**config.mk**
```make
export PLATFORM = asap7
export DESIGN_NAME = hashed_weight_mac
export DESIGN_NICKNAME = d
export VERILOG_FILES = /design/src/rtl/hashed_weight_mac.sv
export SDC_FILE = /design/constraint.sdc
export NUM_CORES = 2
export LEC_CHECK = 0
export BUFFER_PORTS_ARGS = -buffer_cell BUFx2_ASAP7_75t_R
export CORE_AREA = 1 1 42.5 42.7
export CORNER = BC
export DETAILED_ROUTE_END_ITERATION = 16
export DIE_AREA = 0 0 43.5 43.7
export PLACE_DENSITY = 0.55
export SETUP_SLACK_MARGIN = 30.0
export SLEW_MARGIN = 0
export SYNTH_ARGS = -nofsm -noshare
export SYNTH_HDL_FRONTEND = slang
export SYNTH_SLANG_ARGS = --single-unit
export TNS_END_PERCENT = 30
```
**constraint.sdc**
```tcl
# times in ps, capacitances in fF
create_clock -name clk -period 740 [get_ports clk]
set_input_delay 111 -clock clk [delete_from_list [all_inputs] [get_ports clk]]
set_output_delay 111 -clock clk [all_outputs]
set_load 1 [all_outputs]
```
**src/rtl/hashed_weight_mac.sv**
```systemverilog
// Hashed-weight MAC: codebook lookup by centroid index, signed multiply, row accumulation,
// and a 2-entry first-word-fall-through FIFO for completed row sums.
module hashed_weight_mac #(
  parameter int unsigned ACT_W   = 16,
  parameter int unsigned CB_W    = 16,
  parameter int unsigned ACC_W   = 40,
  parameter int unsigned ROW_LEN = 64
) (
  input  logic                    clk,
  input  logic                    rst,
  input  logic                    cb_wr_en,
  input  logic [4:0]              cb_wr_addr,
  input  logic signed [CB_W-1:0]  cb_wr_data,
  input  logic                    in_valid,
  output logic                    in_ready,
  input  logic [4:0]              in_centroid,
  input  logic signed [ACT_W-1:0] in_act,
  output logic                    out_valid,
  input  logic                    out_ready,
  output logic signed [ACC_W-1:0] out_sum,
  output logic [15:0]             row_count
);

  localparam int unsigned PROD_W   = CB_W + ACT_W;
  localparam int unsigned CNT_W    = 16;
  localparam int unsigned CB_DEPTH = 32;

  logic signed [CB_W-1:0]   codebook [CB_DEPTH];
  logic [CNT_W-1:0]         beat_cnt;
  logic                     accept;
  logic                     beat_last;

  logic                     s1_valid;
  logic                     s1_last;
  logic signed [CB_W-1:0]   s1_weight;
  logic signed [ACT_W-1:0]  s1_act;

  logic                     s2_valid;
  logic                     s2_last;
  logic signed [PROD_W-1:0] s2_prod;

  logic signed [ACC_W-1:0]  acc;
  logic signed [ACC_W-1:0]  acc_sum;

  logic                     push;
  logic                     pop;
  logic [1:0]               fifo_count;
  logic [1:0]               count_nxt;
  logic signed [ACC_W-1:0]  fifo_tail;
  logic signed [ACC_W-1:0]  head_nxt;
  logic signed [ACC_W-1:0]  tail_nxt;
  logic [1:0]               lif;

  // Rows whose last beat is in flight reserve a FIFO slot, so the FIFO can never overflow.
  assign lif      = 2'(s1_valid & s1_last) + 2'(s2_valid & s2_last);
  assign in_ready = (3'(fifo_count) + 3'(lif)) < 3'd2;
  assign accept   = in_valid & in_ready;
  assign beat_last = (beat_cnt == CNT_W'(ROW_LEN - 1));

  // Codebook: a same-cycle lookup sees the pre-write contents.
  always_ff @(posedge clk) begin
    if (rst) begin
      for (int i = 0; i < 32; i++) codebook[i] <= '0;
    end else if (cb_wr_en) begin
      codebook[cb_wr_addr] <= cb_wr_data;
    end
  end

  always_ff @(posedge clk) begin
    if (rst) begin
      beat_cnt <= '0;
    end else if (accept) begin
      beat_cnt <= beat_last ? '0 : beat_cnt + CNT_W'(1);
    end
  end

  // S1: lookup and operand capture.
  always_ff @(posedge clk) begin
    if (rst) begin
      s1_valid  <= 1'b0;
      s1_last   <= 1'b0;
      s1_weight <= '0;
      s1_act    <= '0;
    end else begin
      s1_valid <= accept;
      if (accept) begin
        s1_weight <= codebook[in_centroid];
        s1_act    <= in_act;
        s1_last   <= beat_last;
      end
    end
  end

  // S2: exact signed product.
  always_ff @(posedge clk) begin
    if (rst) begin
      s2_valid <= 1'b0;
      s2_last  <= 1'b0;
      s2_prod  <= '0;
    end else begin
      s2_valid <= s1_valid;
      if (s1_valid) begin
        s2_prod <= PROD_W'(s1_weight) * PROD_W'(s1_act);
        s2_last <= s1_last;
      end
    end
  end

  // S3: wrapping accumulate; the last beat's total goes to the FIFO and the row restarts at 0.
  assign acc_sum = acc + ACC_W'(s2_prod);
  assign push    = s2_valid & s2_last;

  always_ff @(posedge clk) begin
    if (rst) begin
      acc <= '0;
    end else if (s2_valid) begin
      acc <= s2_last ? '0 : acc_sum;
    end
  end

  assign pop = out_valid & out_ready;

  // FIFO next state; the head register doubles as out_sum and keeps the last popped value.
  always_comb begin
    count_nxt = fifo_count;
    head_nxt  = out_sum;
    tail_nxt  = fifo_tail;
    if (push && !pop) begin
      count_nxt = fifo_count + 2'd1;
      if (fifo_count == 2'd0) head_nxt = acc_sum;
      else                    tail_nxt = acc_sum;
    end else if (!push && pop) begin
      count_nxt = fifo_count - 2'd1;
      if (fifo_count == 2'd2) head_nxt = fifo_tail;
    end else if (push && pop) begin
      if (fifo_count == 2'd2) begin
        head_nxt = fifo_tail;
        tail_nxt = acc_sum;
      end else begin
        head_nxt = acc_sum;
      end
    end
  end

  always_ff @(posedge clk) begin
    if (rst) begin
      fifo_count <= '0;
      out_sum    <= '0;
      fifo_tail  <= '0;
      out_valid  <= 1'b0;
    end else begin
      fifo_count <= count_nxt;
      out_sum    <= head_nxt;
      fifo_tail  <= tail_nxt;
      out_valid  <= (count_nxt != 2'd0);
    end
  end

  always_ff @(posedge clk) begin
    if (rst) begin
      row_count <= '0;
    end else if (pop) begin
      row_count <= row_count + 16'd1;
    end
  end

endmodule

```
**asap7_excerpts/config.mk**
```make
# From asap7/config.mk (excerpt)
# A value set with ?= is a default, which the design's own settings replace.
export DONT_USE_CELLS          = *x1p*_ASAP7* *xp*_ASAP7*
export DONT_USE_CELLS          += SDF* ICG*
export MIN_ROUTING_LAYER       ?= M2
export MIN_CLK_ROUTING_LAYER   ?= M4
export MAX_ROUTING_LAYER       ?= M7
```
**asap7_excerpts/tech.lef**
```lef
# From asap7/lef/asap7_tech_1x_201209.lef (excerpt)
LAYER M1
  TYPE ROUTING ;
  DIRECTION VERTICAL ;
  PITCH 0.036 ;
  WIDTH 0.018 ;
END M1
LAYER M2
  TYPE ROUTING ;
  DIRECTION HORIZONTAL ;
  WIDTH 0.018 ;
  PITCH 0.045 0.036 ;
END M2
LAYER M3
  TYPE ROUTING ;
  DIRECTION VERTICAL ;
  PITCH 0.036 ;
  WIDTH 0.018 ;
END M3
LAYER M4
  TYPE ROUTING ;
  DIRECTION HORIZONTAL ;
  PITCH 0.048 ;
  WIDTH 0.024 ;
END M4
LAYER M5
  TYPE ROUTING ;
  DIRECTION VERTICAL ;
  PITCH 0.048 ;
  WIDTH 0.024 ;
END M5
LAYER M6
  TYPE ROUTING ;
  DIRECTION HORIZONTAL ;
  PITCH 0.064 ;
  WIDTH 0.032 ;
END M6
LAYER M7
  TYPE ROUTING ;
  DIRECTION VERTICAL ;
  PITCH 0.064 ;
  WIDTH 0.032 ;
  TYPE ROUTING ;
  DIRECTION VERTICAL ;
END M7
# From asap7/lef/asap7sc7p5t_28_R_1x_220121a.lef (excerpt)
SITE asap7sc7p5t
  CLASS CORE ;
  SIZE 0.054 BY 0.270 ;
END asap7sc7p5t
```
**asap7_excerpts/setRC.tcl**
```tcl
# From asap7/setRC.tcl (excerpt)
# kohm/um and fF/um, for estimates until the routed wires are extracted.
set_layer_rc -layer M2 -resistance 4.62311E-02 -capacitance 1.84542E-01
set_layer_rc -layer M3 -resistance 3.63251E-02 -capacitance 1.53955E-01
set_layer_rc -layer M4 -resistance 2.03083E-02 -capacitance 1.89434E-01
set_layer_rc -layer M5 -resistance 1.93005E-02 -capacitance 1.71593E-01
set_layer_rc -layer M6 -resistance 1.18619E-02 -capacitance 1.76146E-01
set_layer_rc -layer M7 -resistance 1.25311E-02 -capacitance 1.47030E-01
set_wire_rc -signal -resistance 3.23151E-02 -capacitance 1.73323E-01
set_wire_rc -clock -resistance 5.13971E-02 -capacitance 1.44549E-01
```
**asap7_excerpts/cells.lib**
```liberty
/* An excerpt, not the whole library; the values are those that the flow read. Cells: for some kinds
   of gate, the type with the most total area after synthesis. Some cells of the worst setup path
   after synthesis are included. Some of that path's arcs have their delay table, in full. The other
   tables are samples, cut to their first index points. Units and nominal conditions, the same in
   each file, are given once. Everything else is left out. */
/* asap7/lib/NLDM/asap7sc7p5t_AO_RVT_FF_nldm_211120.lib.gz */
library (asap7sc7p5t_AO_RVT_FF_nldm_211120) {
  delay_model : table_lookup;
  capacitive_load_unit (1,ff);
  leakage_power_unit : "1pW";
  time_unit : "1ps";
  voltage_unit : "1V";
  nom_temperature : 0;
  nom_voltage : 0.77;
  operating_conditions (PVT_0P77V_0C) {
    process : 1;
    temperature : 0;
    voltage : 0.77;
  }
  cell (AO21x1_ASAP7_75t_R) {
    area : 0.08748;
    leakage_power () {
      value : 82.0151;
    }
    pin (Y) {
      direction : output;
      function : "(A1 * A2) + (B)";
    }
    pin (A1) {
      direction : input;
      capacitance : 0.620008;
    }
    pin (A2) {
      direction : input;
      capacitance : 0.634173;
    }
    pin (B) {
      direction : input;
      capacitance : 0.634463;
    }
  }
}
/* asap7/lib/NLDM/asap7sc7p5t_OA_RVT_FF_nldm_211120.lib.gz */
library (asap7sc7p5t_OA_RVT_FF_nldm_211120) {
  lu_table_template (delay_template_7x7_x1) {
    variable_1 : input_net_transition;
    variable_2 : total_output_net_capacitance;
  }
  cell (OA21x2_ASAP7_75t_R) {
    area : 0.10206;
    leakage_power () {
      value : 118.393;
    }
    pin (Y) {
      direction : output;
      function : "(A1 * B) + (A2 * B)";
    }
    pin (A1) {
      direction : input;
      capacitance : 0.618357;
    }
    pin (A2) {
      direction : input;
      capacitance : 0.64849;
    }
    pin (B) {
      direction : input;
      capacitance : 0.636321;
    }
  }
  cell (OAI21x1_ASAP7_75t_R) {
    area : 0.11664;
    pin (Y) {
      direction : output;
      function : "(!A1 * !A2) + (!B)";
      timing () {
        related_pin : "A1";
        timing_sense : negative_unate;
        timing_type : combinational;
        cell_fall (delay_template_7x7_x1) {
          index_1 ("5, 10, 20, 40, 80, 160, 320");
          index_2 ("0.72, 1.44, 2.88, 5.76, 11.52, 23.04, 46.08");
          values ( \
            "5.76011, 7.29546, 10.2493, 16.0363, 27.5401, 50.4655, 96.3125", \
            "6.50992, 8.20331, 11.2231, 17.0461, 28.5725, 51.5101, 97.3531", \
            "7.56468, 9.48916, 12.9308, 18.9553, 30.5535, 53.5439, 99.3023", \
            "8.97011, 11.4134, 15.4485, 22.4005, 34.5899, 57.5673, 103.347", \
            "10.5055, 13.7112, 18.9404, 27.3377, 41.3182, 65.6091, 111.536", \
            "11.6569, 15.9235, 22.8045, 33.9155, 51.1717, 79.2584, 127.177", \
            "11.543, 17.2271, 26.591, 41.3114, 63.7565, 98.2684, 155.139" \
          );
        }
      }
    }
    pin (A1) {
      direction : input;
      capacitance : 1.23921;
    }
    pin (A2) {
      direction : input;
      capacitance : 1.07892;
    }
    pin (B) {
      direction : input;
      capacitance : 1.37889;
    }
  }
}
/* asap7/lib/NLDM/asap7sc7p5t_SIMPLE_RVT_FF_nldm_211120.lib.gz */
library (asap7sc7p5t_SIMPLE_RVT_FF_nldm_250407) {
  lu_table_template (delay_template_7x7) {
    variable_1 : input_net_transition;
    variable_2 : total_output_net_capacitance;
  }
  cell (AND4x1_ASAP7_75t_R) {
    area : 0.10206;
    pin (Y) {
      direction : output;
      function : "(A * B * C * D)";
      timing () {
        related_pin : "B";
        timing_sense : positive_unate;
        timing_type : combinational;
        cell_rise (delay_template_7x7) {
          index_1 ("5, 10, 20, 40, 80, 160, 320");
          index_2 ("0.72, 1.44, 2.88, 5.76, 11.52, 23.04, 46.08");
          values ( \
            "20.3351, 23.2283, 28.0631, 36.4554, 51.9949, 82.307, 142.704", \
            "21.2481, 24.134, 28.9659, 37.358, 52.9047, 83.2212, 143.623", \
            "23.2168, 26.0965, 30.9288, 39.3194, 54.8652, 85.2012, 145.603", \
            "26.3191, 29.2817, 34.2178, 42.7747, 58.3775, 88.7442, 149.107", \
            "30.9595, 33.9873, 38.9708, 47.5331, 63.3393, 93.8658, 154.26", \
            "37.8233, 40.9792, 46.0885, 54.7429, 70.5113, 101.122, 161.884", \
            "48.0208, 51.5069, 56.9477, 65.8693, 81.8156, 112.438, 173.087" \
          );
        }
      }
    }
    pin (A) {
      direction : input;
      capacitance : 0.65759;
    }
    pin (B) {
      direction : input;
      capacitance : 0.613859;
    }
    pin (C) {
      direction : input;
      capacitance : 0.612111;
    }
    pin (D) {
      direction : input;
      capacitance : 0.630056;
    }
  }
  cell (FAx1_ASAP7_75t_R) {
    area : 0.20412;
    cell_leakage_power : 145.43;
    leakage_power () {
      value : 145.43;
    }
    pin (CON) {
      direction : output;
      function : "(!A * !B) + (!A * !CI) + (!B * !CI)";
    }
    pin (SN) {
      direction : output;
      function : "(A * B * !CI) + (A * !B * CI) + (!A * B * CI) + (!A * !B * !CI)";
    }
    pin (A) {
      direction : input;
      capacitance : 2.04328;
    }
    pin (B) {
      direction : input;
      capacitance : 2.24198;
    }
    pin (CI) {
      direction : input;
      capacitance : 1.65129;
    }
  }
}
/* asap7/lib/NLDM/asap7sc7p5t_SEQ_RVT_FF_nldm_220123.lib */
library (asap7sc7p5t_SEQ_RVT_FF_nldm_220123) {
  lu_table_template (delay_template_7x7) {
    variable_1 : input_net_transition;
    variable_2 : total_output_net_capacitance;
  }
  power_lut_template (passive_power_template_7x1) {
    variable_1 : input_transition_time;
  }
  cell (DFFHQNx1_ASAP7_75t_R) {
    area : 0.2916;
    leakage_power () {
      value : 150.698;
    }
    pin (QN) {
      direction : output;
      function : "IQN";
      timing () {
        related_pin : "CLK";
        timing_sense : non_unate;
        timing_type : rising_edge;
        cell_rise (delay_template_7x7) {
          index_1 ("5, 10, 20, 40, 80, 160, 320");
          index_2 ("0.72, 1.44, 2.88, 5.76, 11.52, 23.04, 46.08");
          values ( \
            "33.7549, 37.0862, 42.5329, 51.6495, 67.6078, 98.0141, 158.312", \
            "35.3278, 38.6193, 44.0722, 53.2093, 69.1807, 99.5755, 159.863", \
            "37.8917, 41.225, 46.6707, 55.7888, 71.7458, 102.15, 162.447", \
            "41.5975, 44.9369, 50.3807, 59.4977, 75.4545, 105.863, 166.15", \
            "46.4214, 49.7606, 55.2055, 64.3239, 80.2705, 110.691, 170.977", \
            "52.6827, 56.0193, 61.4665, 70.5944, 86.5556, 116.977, 177.287", \
            "60.1412, 63.481, 68.9239, 78.0464, 94.0076, 124.42, 184.711" \
          );
        }
      }
    }
    pin (CLK) {
      direction : input;
      capacitance : 0.52201;
      internal_power () {
        when : "(!D * !QN)";
        fall_power (passive_power_template_7x1) {
          index_1 ("5, 10");
          values ( \
            "0.729938, 0.724046" \
          );
        }
      }
    }
    pin (D) {
      direction : input;
      capacitance : 0.62135;
    }
    ff (IQN,IQNN) {
      clocked_on : "CLK";
      next_state : "!D";
    }
  }
}
```
Use of the excerpt's cells after synthesis.
Instances and area: DFFHQNx1 (number 735, total area 214.326 sq um); OA21x2 (number 521, total area 53.173 sq um); FAx1 (number 232, total area 47.356 sq um); OAI21x1 (number 380, total area 44.323 sq um); AO21x1 (number 454, total area 39.716 sq um); AND4x1 (number 12, total area 1.225 sq um); other types (31) (number 3263, total area 284.223 sq um); all cells (number 5597, total area 684.341 sq um).

Worst setup path after synthesis, arc by arc. OpenSTA, ideal clock, no wires.

Kind: reg2reg. Clock arrival at the launching flip-flop: 0.0 ps.

Arcs: DFFHQNx1 (arc CLK -> QN, edge in and out rise -> rise, input transition 0.0 ps, load 4.41 fF, cell delay 45.8 ps, arrival at the output 45.8 ps); BUFx2 (arc A -> Y, edge in and out rise -> rise, input transition 34.5 ps, load 8.32 fF, cell delay 29.7 ps, arrival at the output 75.6 ps); BUFx2 (arc A -> Y, edge in and out rise -> rise, input transition 27.9 ps, load 10.53 fF, cell delay 31.4 ps, arrival at the output 107.0 ps); NOR2x1 (arc A -> Y, edge in and out rise -> fall, input transition 34.2 ps, load 1.65 fF, cell delay 16.4 ps, arrival at the output 123.4 ps); FAx1 (arc CI -> SN, edge in and out fall -> fall, input transition 18.4 ps, load 0.68 fF, cell delay 29.6 ps, arrival at the output 153.0 ps); INVx1 (arc A -> Y, edge in and out fall -> rise, input transition 20.5 ps, load 2.24 fF, cell delay 14.2 ps, arrival at the output 167.2 ps); FAx1 (arc B -> SN, edge in and out rise -> fall, input transition 18.1 ps, load 0.68 fF, cell delay 29.3 ps, arrival at the output 196.5 ps); INVx1 (arc A -> Y, edge in and out fall -> rise, input transition 20.3 ps, load 2.04 fF, cell delay 13.5 ps, arrival at the output 210.0 ps); FAx1 (arc A -> SN, edge in and out rise -> fall, input transition 17.1 ps, load 0.68 fF, cell delay 29.4 ps, arrival at the output 239.4 ps); INVx1 (arc A -> Y, edge in and out fall -> rise, input transition 20.3 ps, load 2.04 fF, cell delay 13.5 ps, arrival at the output 253.0 ps); FAx1 (arc A -> SN, edge in and out rise -> fall, input transition 17.1 ps, load 0.68 fF, cell delay 29.4 ps, arrival at the output 282.4 ps); INVx1 (arc A -> Y, edge in and out fall -> rise, input transition 20.3 ps, load 2.24 fF, cell delay 14.1 ps, arrival at the output 296.5 ps); [2 not listed]; FAx1 (arc B -> SN, edge in and out rise -> fall, input transition 18.1 ps, load 5.19 fF, cell delay 85.2 ps, arrival at the output 425.1 ps); OA211x2 (arc A2 -> Y, edge in and out fall -> fall, input transition 75.7 ps, load 0.63 fF, cell delay 38.1 ps, arrival at the output 463.3 ps); AO21x1 (arc B -> Y, edge in and out fall -> fall, input transition 10.2 ps, load 1.69 fF, cell delay 19.0 ps, arrival at the output 482.2 ps); AOI211x1 (arc C -> Y, edge in and out fall -> rise, input transition 13.2 ps, load 2.23 fF, cell delay 16.8 ps, arrival at the output 499.0 ps); AO211x2 (arc A1 -> Y, edge in and out rise -> rise, input transition 26.8 ps, load 2.94 fF, cell delay 29.5 ps, arrival at the output 528.5 ps); OAI21x1 (arc A1 -> Y, edge in and out rise -> fall, input transition 14.1 ps, load 2.31 fF, cell delay 10.7 ps, arrival at the output 539.1 ps); AO21x1 (arc A1 -> Y, edge in and out fall -> fall, input transition 16.2 ps, load 2.00 fF, cell delay 21.2 ps, arrival at the output 560.3 ps); MAJx2 (arc C -> Y, edge in and out fall -> fall, input transition 13.3 ps, load 1.08 fF, cell delay 21.0 ps, arrival at the output 581.3 ps); MAJx2 (arc C -> Y, edge in and out fall -> fall, input transition 8.9 ps, load 1.36 fF, cell delay 20.4 ps, arrival at the output 601.7 ps); OA211x2 (arc C -> Y, edge in and out fall -> fall, input transition 9.3 ps, load 1.88 fF, cell delay 29.3 ps, arrival at the output 631.0 ps); OAI21x1 (arc A1 -> Y, edge in and out fall -> rise, input transition 12.4 ps, load 0.61 fF, cell delay 9.4 ps, arrival at the output 640.5 ps); AND4x1 (arc B -> Y, edge in and out rise -> rise, input transition 11.1 ps, load 0.62 fF, cell delay 21.1 ps, arrival at the output 661.5 ps).

Data arrival time: 661.5 ps. Data required time: 724.6 ps. Setup slack: 63.1 ps.

==> reports/summary.txt <==
Run status = complete, no violations
Total die area = 1900 um^2
Share of synthesized registers carrying an async set or reset = 0
Fraction of final layout cells sized beyond drive strength 1 = 0.335
Final setup viols = 0
Yosys reg bits = 735
Most used routing layer in global routing = M2
Clock transition at the registers of the reported paths = 16 ps
Final count of pins violating max slew = 0
Final critical-path required period = 677 ps
Syn Area/Cell = 0.122 um^2
Required @ worst endpoint = 808 ps
Total power divided by cell area = 6450 nW/um^2
Clock latency on the worst-skew pair = 85 ps
Setup crit end kind = register
Max cap viols = 0
Clk network pwr share = 0.274
Count of cells along the worst hold path = 1
Detailed-route wire length per cell = 2.70 um
Diode count = 0
Synthesized net count = 5876
Pre-antenna DRT Iters = 6
Via count normalized by instance count = 7.99
DRC violation count after routing = 0
Final hold slack = 40.6 ps
Std-Cell Core Area = 1720 um^2
M2 wire length = 6550 um
Number of DRC markers in iteration 0 = 984
Cell at the root of the clock tree = BUFx8
Port Buffer Count = 104
CTS sink count = 735
Switching power = 1.51 mW
GR M2 Demand/Resource = 0.239
Number of warnings issued by yosys = 1
Die H = 43.7 um
Cell area after layout = 696 um^2
RSZ-0062 raised after global routing = false
Post-route total power = 4.49 mW
Register share of total power = 0.359
Final ANT Viol Nets = 0
Maximum fanout along the worst path = 22
Leading cell types by total area after synthesis = DFFHQNx1 (31%), OA21x2 (7.8%), FAx1 (6.9%)
Row Count = 154
Cell internal pwr = 2.98 mW
Top Ports = 105
M3 wire length = 7880 um
Maximum clock insertion buffer count = 3
Crit path DAT = 746 ps
H-tree lvl count = 2
Comb pwr share = 0.367
Number of buffers created by CTS = 43
Most frequently used cell type in the post-synthesis netlist = DFFHQNx1
Type of the most critical hold path = reg -> reg
Maximum clock skew at final layout = 10.6 ps
Via count of the first global-routing pass = 41400
Worst Setup Start Kind = register
Final hold violation count = 0
Total Neg Setup Slack = 0 ps
Maximum vdd ir drop = 3.77 mV
Static leakage power = 487 nW
M4 routed wirelength = 941 um
Top cell type's share of synthesized area = 0.313
CTS tree = done
Starting density of the core = 0.397
Switching share of power = 0.336
Die width = 43.5 um
Routing usage on M4 = 0.0113
Cell depth of the worst flop-to-flop path = 24
Sequential cell area fraction in the yosys report = 0.313
Slew margin rel. = 0.177
GR Util All Layers = 0.0964
Grt M3 use = 0.204
Final Wtd Congestion = 0.571
Area of the mapped netlist = 684 um^2
Pin count of the biggest net entering global routing = 116
Placed wire-length estimate = 10100 um
Total congestion overflow = 0
Leading register cell type out of synthesis = DFFHQNx1
Via count = 46100
Net count reported at finish = 5635
Post-Syn Instances = 5597
Placement-stage cell area = 676 um^2
Cell taking the most area after synthesis = DFFHQNx1
Ratio of final minimum period to clock period = 0.915
Maximum clock frequency = 1480 MHz
Slew of the pin with the lowest slew margin = 263 ps
Core occupancy in the finished layout = 0.404
Leading cell types by count after synthesis = DFFHQNx1 (735), INVx1 (719), OA21x2 (521), BUFx2 (493), AO21x1 (454)
Global-route wire length before repair = 23600 um
Area added between synthesis and finish = 1.76%
Detailed-route wire length = 15600 um
CP Class = reg -> reg
Count of distinct cell types in the synthesized netlist = 37
cells by family (layout without fill, tap and decap cells):
group / after synthesis / after routing / share of synthesized area
XOR/XNOR: 234 / 234 / 0.0548
flip-flops: 735 / 735 / 0.313
AND/OR/NAND/NOR: 1271 / 1271 / 0.164
AO/OA/AOI/OAI: 1854 / 1854 / 0.289
adder cells (fa/ha/maj): 290 / 290 / 0.0803
buffers and inverters: 1213 / 1002 / 0.0986
sequential cells by signal, indices dropped and copies added, names as in the netlist, 2 cells and up:
name	flops
fifo_tail	40
s1_act	16
out_sum	40
s2_prod	32
row_count	16
fifo_count	2
codebook	512
beat_cnt	16
s1_weight	16
acc	40
metal layers:
metal / vias to the layer above / share of wire
M7: - / 0
M3: 1764 / 0.50
M2: 26700 / 0.42
M4: 137 / 0.060
M1: 17500 / -
M5: 0 / 0.015
M6: 0 / 0
power groups by stage:
| stage | registers [mW] | clock network (mW) | logic (mW) |
|---|---|---|---|
| global route | 1.61 | 1.29 | 1.73 |
| floorplan | 1.63 | 0 | 1.50 |
| finish | 1.61 | 1.23 | 1.65 |
| global placement | 1.66 | 0 | 1.63 |
| detailed placement | 1.66 | 0 | 1.63 |
| CTS | 1.61 | 1.25 | 1.63 |
worst paths after layout:
path	start	end	slack, ps
worst min register to register	out_sum[30]	out_sum[30]	41
worst min-delay path	out_sum[30]	out_sum[30]	41
worst max-delay path	s1_act[6]	s2_prod[30]	63
worst max register to register	s1_act[6]	s2_prod[30]	63
worst max-delay path, cell delays in order (launching register included):
cell      delay [ps]
DFFHQNx1          37
BUFx3             32
NOR2x1            24
FAx1              31
INVx1             14
FAx1              41
BUFx3             19
OR3x1             20
INVx1             14
FAx1              50
XOR2x2            32
FAx1              57
INVx1             17
FAx1              23
MAJx2             27
AO21x1            21
AOI211x1          20
AO211x2           32
OAI21x1           12
AO21x1            22
MAJx2             21
MAJx2             21
OA211x2           30
OAI21x1           10
AND4x1            22
layout make-up:
class / instances / area (um^2)
Multi-Input combinational cell: 3649 / 403
Fill cell: 8572 / 1030
Timing Repair Buffer: 208 / 17.8
Clock buffer: 63 / 16.4
Clock inverter: 12 / 2.46
Tap cell: 386 / 11.3
Inverter: 719 / 31.5
Sequential cell: 735 / 214
placed cells by master, fill, tap and decap left out, types with 16 or more instances in the layout:
| master | Yosys | layout |
|---|---|---|
| AND2x2 | 272 | 272 |
| AND3x1 | 70 | 70 |
| AO21x1 | 454 | 453 |
| AO22x1 | 33 | 33 |
| AO32x1 | 83 | 83 |
| AOI21x1 | 48 | 48 |
| BUFx16f | 0 | 38 |
| BUFx2 | 493 | 106 |
| BUFx3 | 0 | 89 |
| BUFx6f | 0 | 16 |
| DFFHQNx1 | 735 | 732 |
| FAx1 | 232 | 232 |
| INVx1 | 719 | 715 |
| MAJx2 | 58 | 58 |
| NAND2x1 | 289 | 288 |
| NOR2x1 | 279 | 279 |
| OA211x2 | 291 | 291 |
| OA21x2 | 521 | 521 |
| OAI21x1 | 380 | 380 |
| OR2x2 | 117 | 117 |
| OR3x1 | 196 | 196 |
| OR4x1 | 22 | 22 |
| XNOR2x2 | 130 | 130 |
| XOR2x2 | 104 | 104 |
per-stage QoR:
step	std cells	worst slack (ps)
after floorplan	5597	63.1
after global placement	5684	45.5
after detailed placement	5684	38.9
after CTS	5759	34.2
after global routing	5772	33.7
final	5772	62.6
repair_timing:
| action | 4_1_cts | 5_1_grt |
|---|---|---|
| hold buffers | 0 | 0 |
| setup buffers | 0 | 13 |
| resized for setup | 0 | 4 |
| endpoints found under the setup margin | 0 | 1 |
No activity file was read; power rests on OpenSTA's default activity.
